File: src/rtl/i2s_mic_receiver.sv
// -----------------------------------------------------------------------------
// i2s_mic_receiver
//
// I2S bus master and receiver for one stereo pair of MEMS microphones. The
// block generates SCK and WS from the system clock and deserialises one
// MSB-first sample per slot from the shared SD line. Each completed
// left/right pair is presented with a one-clk valid strobe.
//
// Ports:
//   clk          system clock
//   reset        asynchronous, active-high reset
//   enable       run request (level); sampled for stop only at a frame wrap
//   sd           serial data from the microphones
//   sck          generated serial clock, 50% duty, period 2*SCK_DIV clk
//   ws           word select, 0 = left slot, 1 = right slot
//   left_sample  last complete left sample (two's complement)
//   right_sample last complete right sample (two's complement)
//   sample_valid one-clk pulse when left_sample/right_sample update
//   busy         high while the bus is running
// -----------------------------------------------------------------------------
module i2s_mic_receiver #(
  parameter int unsigned SCK_DIV    = 16,
  parameter int unsigned DATA_WIDTH = 24,
  parameter int unsigned SLOT_WIDTH = 32
) (
  input  logic                  clk,
  input  logic                  reset,
  input  logic                  enable,
  input  logic                  sd,
  output logic                  sck,
  output logic                  ws,
  output logic [DATA_WIDTH-1:0] left_sample,
  output logic [DATA_WIDTH-1:0] right_sample,
  output logic                  sample_valid,
  output logic                  busy
);

  localparam int unsigned FRAME_BITS = 2 * SLOT_WIDTH;
  localparam int unsigned CNT_W      = $clog2(FRAME_BITS);
  localparam int unsigned DIV_W      = $clog2(SCK_DIV);

  localparam logic [DIV_W-1:0] DIV_LAST = DIV_W'(SCK_DIV - 1);
  localparam logic [CNT_W-1:0] BIT_LAST = CNT_W'(FRAME_BITS - 1);
  localparam logic [CNT_W-1:0] SLOT_K   = CNT_W'(SLOT_WIDTH);
  localparam logic [CNT_W-1:0] DATA_K   = CNT_W'(DATA_WIDTH);
  localparam logic [CNT_W-1:0] COMMIT_K = CNT_W'(SLOT_WIDTH + DATA_WIDTH);

  typedef enum logic {
    ST_IDLE = 1'b0,
    ST_RUN  = 1'b1
  } state_e;

  state_e                state_q, state_d;
  logic [DIV_W-1:0]      div_cnt_q, div_cnt_d;
  logic [CNT_W-1:0]      bit_cnt_q, bit_cnt_d;
  logic                  sck_q, sck_d;
  logic                  ws_q, ws_d;
  logic                  sd_q;
  logic                  first_frame_q, first_frame_d;
  logic                  commit_q, commit_d;
  logic                  valid_q, valid_d;
  logic [DATA_WIDTH-1:0] left_sr_q, left_sr_d;
  logic [DATA_WIDTH-1:0] right_sr_q, right_sr_d;
  logic [DATA_WIDTH-1:0] left_sample_q, left_sample_d;
  logic [DATA_WIDTH-1:0] right_sample_q, right_sample_d;

  // SCK edge events, decoded one clk ahead from the divider.
  logic             tick, rise_evt, fall_evt, frame_wrap;
  logic [CNT_W-1:0] slot_pos, slot_bit, bit_cnt_inc;
  logic             in_right, capture;

  assign tick       = (state_q == ST_RUN) && (div_cnt_q == DIV_LAST);
  assign rise_evt   = tick && !sck_q;
  assign fall_evt   = tick && sck_q;
  assign frame_wrap = fall_evt && (bit_cnt_q == BIT_LAST);
  assign bit_cnt_inc = (bit_cnt_q == BIT_LAST) ? '0 : bit_cnt_q + 1'b1;

  // One-bit I2S delay: the rising edge at bit_cnt=k carries frame bit k-1.
  assign slot_pos = (bit_cnt_q == '0) ? BIT_LAST : bit_cnt_q - 1'b1;
  assign in_right = (slot_pos >= SLOT_K);
  assign slot_bit = in_right ? slot_pos - SLOT_K : slot_pos;
  assign capture  = (slot_bit < DATA_K);

  // State register.
  // NOTE: sequential state uses non-blocking assignments so every flop samples
  // pre-edge values, independent of statement order.
  // NOTE: the shift registers are ordinary flops and are reset with the rest,
  // so a partial frame never leaks into a later commit.
  always_ff @(posedge clk or posedge reset) begin
    if (reset) begin
      state_q        <= ST_IDLE;
      div_cnt_q      <= '0;
      bit_cnt_q      <= '0;
      sck_q          <= 1'b0;
      ws_q           <= 1'b0;
      sd_q           <= 1'b0;
      first_frame_q  <= 1'b1;
      commit_q       <= 1'b0;
      valid_q        <= 1'b0;
      left_sr_q      <= '0;
      right_sr_q     <= '0;
      left_sample_q  <= '0;
      right_sample_q <= '0;
    end else begin
      state_q        <= state_d;
      div_cnt_q      <= div_cnt_d;
      bit_cnt_q      <= bit_cnt_d;
      sck_q          <= sck_d;
      ws_q           <= ws_d;
      sd_q           <= sd;
      first_frame_q  <= first_frame_d;
      commit_q       <= commit_d;
      valid_q        <= valid_d;
      left_sr_q      <= left_sr_d;
      right_sr_q     <= right_sr_d;
      left_sample_q  <= left_sample_d;
      right_sample_q <= right_sample_d;
    end
  end

  // Next-state logic.
  // NOTE: every signal gets a default before the case so no path leaves one
  // unassigned, which would infer a latch.
  always_comb begin
    state_d        = state_q;
    div_cnt_d      = div_cnt_q;
    bit_cnt_d      = bit_cnt_q;
    sck_d          = sck_q;
    ws_d           = ws_q;
    first_frame_d  = first_frame_q;
    commit_d       = 1'b0;
    valid_d        = 1'b0;
    left_sr_d      = left_sr_q;
    right_sr_d     = right_sr_q;
    left_sample_d  = left_sample_q;
    right_sample_d = right_sample_q;

    // The right slot finished on the previous clk; publish the pair.
    if (commit_q) begin
      left_sample_d  = left_sr_q;
      right_sample_d = right_sr_q;
      valid_d        = 1'b1;
    end

    case (state_q)
      ST_IDLE: begin
        sck_d     = 1'b0;
        ws_d      = 1'b0;
        div_cnt_d = '0;
        if (enable) begin
          state_d       = ST_RUN;
          bit_cnt_d     = '0;
          first_frame_d = 1'b1;
        end
      end
      ST_RUN: begin
        div_cnt_d = tick ? '0 : div_cnt_q + 1'b1;
        if (rise_evt) begin
          sck_d = 1'b1;
          if (capture) begin
            if (in_right) right_sr_d = (right_sr_q << 1) | DATA_WIDTH'(sd_q);
            else          left_sr_d  = (left_sr_q << 1) | DATA_WIDTH'(sd_q);
          end
          // Mics need a full WS cycle to lock, so the first frame is dropped.
          if ((bit_cnt_q == COMMIT_K) && !first_frame_q) commit_d = 1'b1;
        end
        if (fall_evt) begin
          sck_d     = 1'b0;
          bit_cnt_d = bit_cnt_inc;
          ws_d      = (bit_cnt_inc >= SLOT_K);
          if (frame_wrap) begin
            first_frame_d = 1'b0;
            // Stop only at a frame boundary so the current pair completes.
            if (!enable) state_d = ST_IDLE;
          end
        end
      end
    endcase
  end

  // Output logic.
  always_comb begin
    sck          = sck_q;
    ws           = ws_q;
    left_sample  = left_sample_q;
    right_sample = right_sample_q;
    sample_valid = valid_q;
    busy         = (state_q == ST_RUN);
  end

endmodule
File: config.mk
export PLATFORM = ihp-sg13g2
export DESIGN_NAME = i2s_mic_receiver
export DESIGN_NICKNAME = d
export VERILOG_FILES = /design/src/rtl/i2s_mic_receiver.sv
export SDC_FILE = /design/constraint.sdc
export NUM_CORES = 1
export LEC_CHECK = 0
export BUFFER_PORTS_ARGS = -buffer_cell sg13g2_buf_4
export CAP_MARGIN = 15
export CORE_MARGIN = 25
export CORE_UTILIZATION = 51
export DETAILED_ROUTE_END_ITERATION = 10
export PLACE_DENSITY = 0.77
export SYNTH_ARGS = -nofsm -noshare
export SYNTH_HDL_FRONTEND = slang
export SYNTH_SLANG_ARGS = --single-unit
File: constraint.sdc
create_clock -name clk -period 2.8 [get_ports clk]
set_input_delay 0.84 -clock clk [delete_from_list [all_inputs] [get_ports clk]]
set_output_delay 0.84 -clock clk [all_outputs]
set_load 0.005 [all_outputs]
==> key figures <==
Timing
  – RSZ-0062 raised after global routing: false
  – Max frequency: 567 MHz
  – Rel. slew slack: 82.1%
  – Final hold violation count: 0
  – Fin. max-slew vios: 0
  – Endpoints failing setup: 0
  – Min Hold Slack: 0.290 ns
  – Measured slew at the worst slew-check pin: 0.448 ns
  – Setup TNS: 0 ns
  – Pins over their fanout limit: 1
  – Crit path time final: 1.76 ns
  – Clk_skew: 0.00778 ns
  – Period utilization: 62.9%

Floorplanning
  – Die Ht: 176 µm
  – I/O Pins: 56
  – Full die area: 31000 µm²
  – Die width: 176 µm
  – Total core area: 15200 µm²
  – Row count: 32
  – Tap Count: 0
  – Starting density of the core: 53.4%

GRT
  – Largest net degree at the start of global routing: 17
  – First-pass GRT wire length: 19.8 mm
  – Total gr overflow: 0
  – Vias in the first global route: 2892
  – Initial antenna violation count: 0
  – Gr usage total: 5.61%

Logic synthesis
  – Post-Syn Area per Cell: 28.6 µm²
  – Synth Cell Area: 8090 µm²
  – Cells after Synth: 283
  – Syn. warnings: 1
  – Synth Register Bits: 113
  – Part of the Yosys area used for sequential elements: 68.4%
  – Post-synthesis mux area share: 22.2%
  – Simple-gate share of the synthesized area: 4.44%
  – Compound-cell area share of the yosys netlist: 1.03%
  – Count of different cell masters after synthesis: 25
  – Xor/xnor share of the synthesized area: 1.26%
  – Net Count, Synth: 287
  – Main combinational cell family by area after synthesis: multiplexers

Placed design
  – GPL Wtd Cong: 0.507
  – Post-DP HPWL: 8.79 mm
  – DP Cell Count: 360
  – Port bufs: 55

Worst hold path
  – Hold_sp: first_frame_q
  – Hold Path Class: flop to flop

Routing
  – Post-route ant nets: 0
  – DRC viols: 0
  – Wirelength per Cell: 29.0 µm
  – Drt via density: 5.99
  – Vias: 2539
  – WL final: 12.3 mm
  – Drt pass-1 iters: 4
  – Drt initial violations: 118

Clock network
  – Clock sink total: 113
  – Worst-Skew Late Latency: 0.43 ns
  – Clock slew at reported path FFs: 0.04 ns
  – Hold-fix buffers, CTS: 0
  – H-tree depth: 5
  – CTS tree: built
  – Post-CTS Setup Inserts: 0
  – Clock buffer count from CTS: 49
  – Post-CTS resize count: 0
  – Root buffer cell: buf_4
  – Clk buf depth: 3

Worst setup path
  – CP Class: flop to output pin
  – Critical path arrival: 0.92 ns
  – Beginning of the critical path: busy
  – Maximum net fanout on the critical path: 8
  – CP Launch Type: flop
  – Element type at the critical path end: output pin
  – Critical R2R Launch: div_cnt_q[0]
  – CP required: 1.96 ns

Layout
  – Area growth, synth to finish: 22.3%
  – Layout cell share with drive strength beyond 1: 25.2%
  – ANT cells: 0
  – Most common cell after layout, fill and taps aside: dfrbpq_1
  – Fin nets: 415
  – Most frequent cells in the layout: dfrbpq_1 (113), mux2_1 (99), buf_4 (88), buf_1 (34), inv_1 (21)
  – Fin cells: 424
  – Core Util, Final: 65.3%

Power
  – Pwr Density: 392 nW/µm²
  – Pleak: 407 nW
  – Worst vdd ir: 5.38 mV

Outcome
  – Status: complete, but fails checks
  – Failing checks: max-fanout violations

Flow run
  – Number of max-cap violations: 0
power by group:
part / total (mW) / switching [mW] / internal (mW)
combinational: 0.181 / 0.0830 / 0.0983
sequential: 2.34 / 0.0538 / 2.28
clock: 1.37 / 0.503 / 0.863
Yosys cell counts:
master / count / area [µm²]
nand3b_1: 1 / 12.7
or2_1: 2 / 18.1
nand2_1: 2 / 14.5
nor3_2: 1 / 16.3
and3_1: 1 / 12.7
buf_8: 5 / 118
nand3_1: 5 / 45.4
dfrbpq_1: 113 / 5540
xor2_1: 3 / 43.5
o21ai_1: 3 / 27.2
and4_1: 3 / 43.5
nor2b_1: 1 / 9.07
nor2_1: 8 / 58.1
buf_1: 5 / 36.3
mux2_1: 99 / 1800
nor3_1: 2 / 18.1
a21o_1: 3 / 38.1
buf_4: 1 / 14.5
nand4_1: 5 / 54.4
a21oi_1: 2 / 18.1
inv_1: 7 / 38.1
buf_2: 1 / 9.07
xnor2_1: 4 / 58.1
nand2_2: 1 / 10.9
and2_1: 5 / 45.4
path summary, 6_finish.rpt:
check,to,slack [ns],cells after the start
setup / recovery,busy,1.04,2
hold / removal,commit_q,0.29,1
setup reg to reg,right_sr_q[23],1.27,6
hold reg to reg,commit_q,0.29,1
max in group asynchronous,left_sr_q[19],1.46,5
min in group asynchronous,sample_valid,0.67,2
state kept, by name (all words and copies together), names as in the netlist:
register / flops
first_frame_q: 1
right_sample: 24
sample_valid: 1
left_sr_q: 24
sck: 1
left_sample: 24
bit_cnt_q: 6
right_sr_q: 24
commit_q: 1
ws: 1
div_cnt_q: 4
busy: 1
sd_q: 1
routing by layer:
metal | up-vias | routed length (µm) | GRT usage, %
Metal1 | 1374 | - | -
Metal2 | 1152 | 6800 | 14.1
Metal3 | 13 | 5450 | 8.89
Metal4 | 0 | 28 | 0
Metal5 | - | 0 | 0
area by class of cell:
type | instances | area, µm²
flip-flops and latches | 113 | 5540
fillers | 666 | 5250
multi-input cells | 151 | 2340
repair buffers | 89 | 1050
clock buffers | 49 | 856
clock inverters | 15 | 81.6
inverters | 7 | 39.9
worst max-delay path, stage by stage (launching register included):
cell	delay, ns
dfrbpq_1	0.20
buf_1	0.16
buf_4	0.14
logic make-up (layout without fill, tap and decap cells):
group                  after synthesis  count (layout)
AO/OA/AOI/OAI                        8               8
multiplexers                        99              99
AND/OR/NAND/NOR                     37              37
buffers and inverters               19             160
XOR/XNOR                             7               7
flip-flops                         113             113
through the flow:
step,power (mW),worst slack (ns),instance area (µm²)
2_1_floorplan,2.49,0.762,8090
3_3_place_gp,2.53,1.04,8960
3_5_place_dp,2.54,1.01,8960
4_1_cts,3.90,1.01,9900
5_1_grt,4.02,0.942,9900
6_report,3.88,1.04,9900
Power figures use the tool's default switching activity.
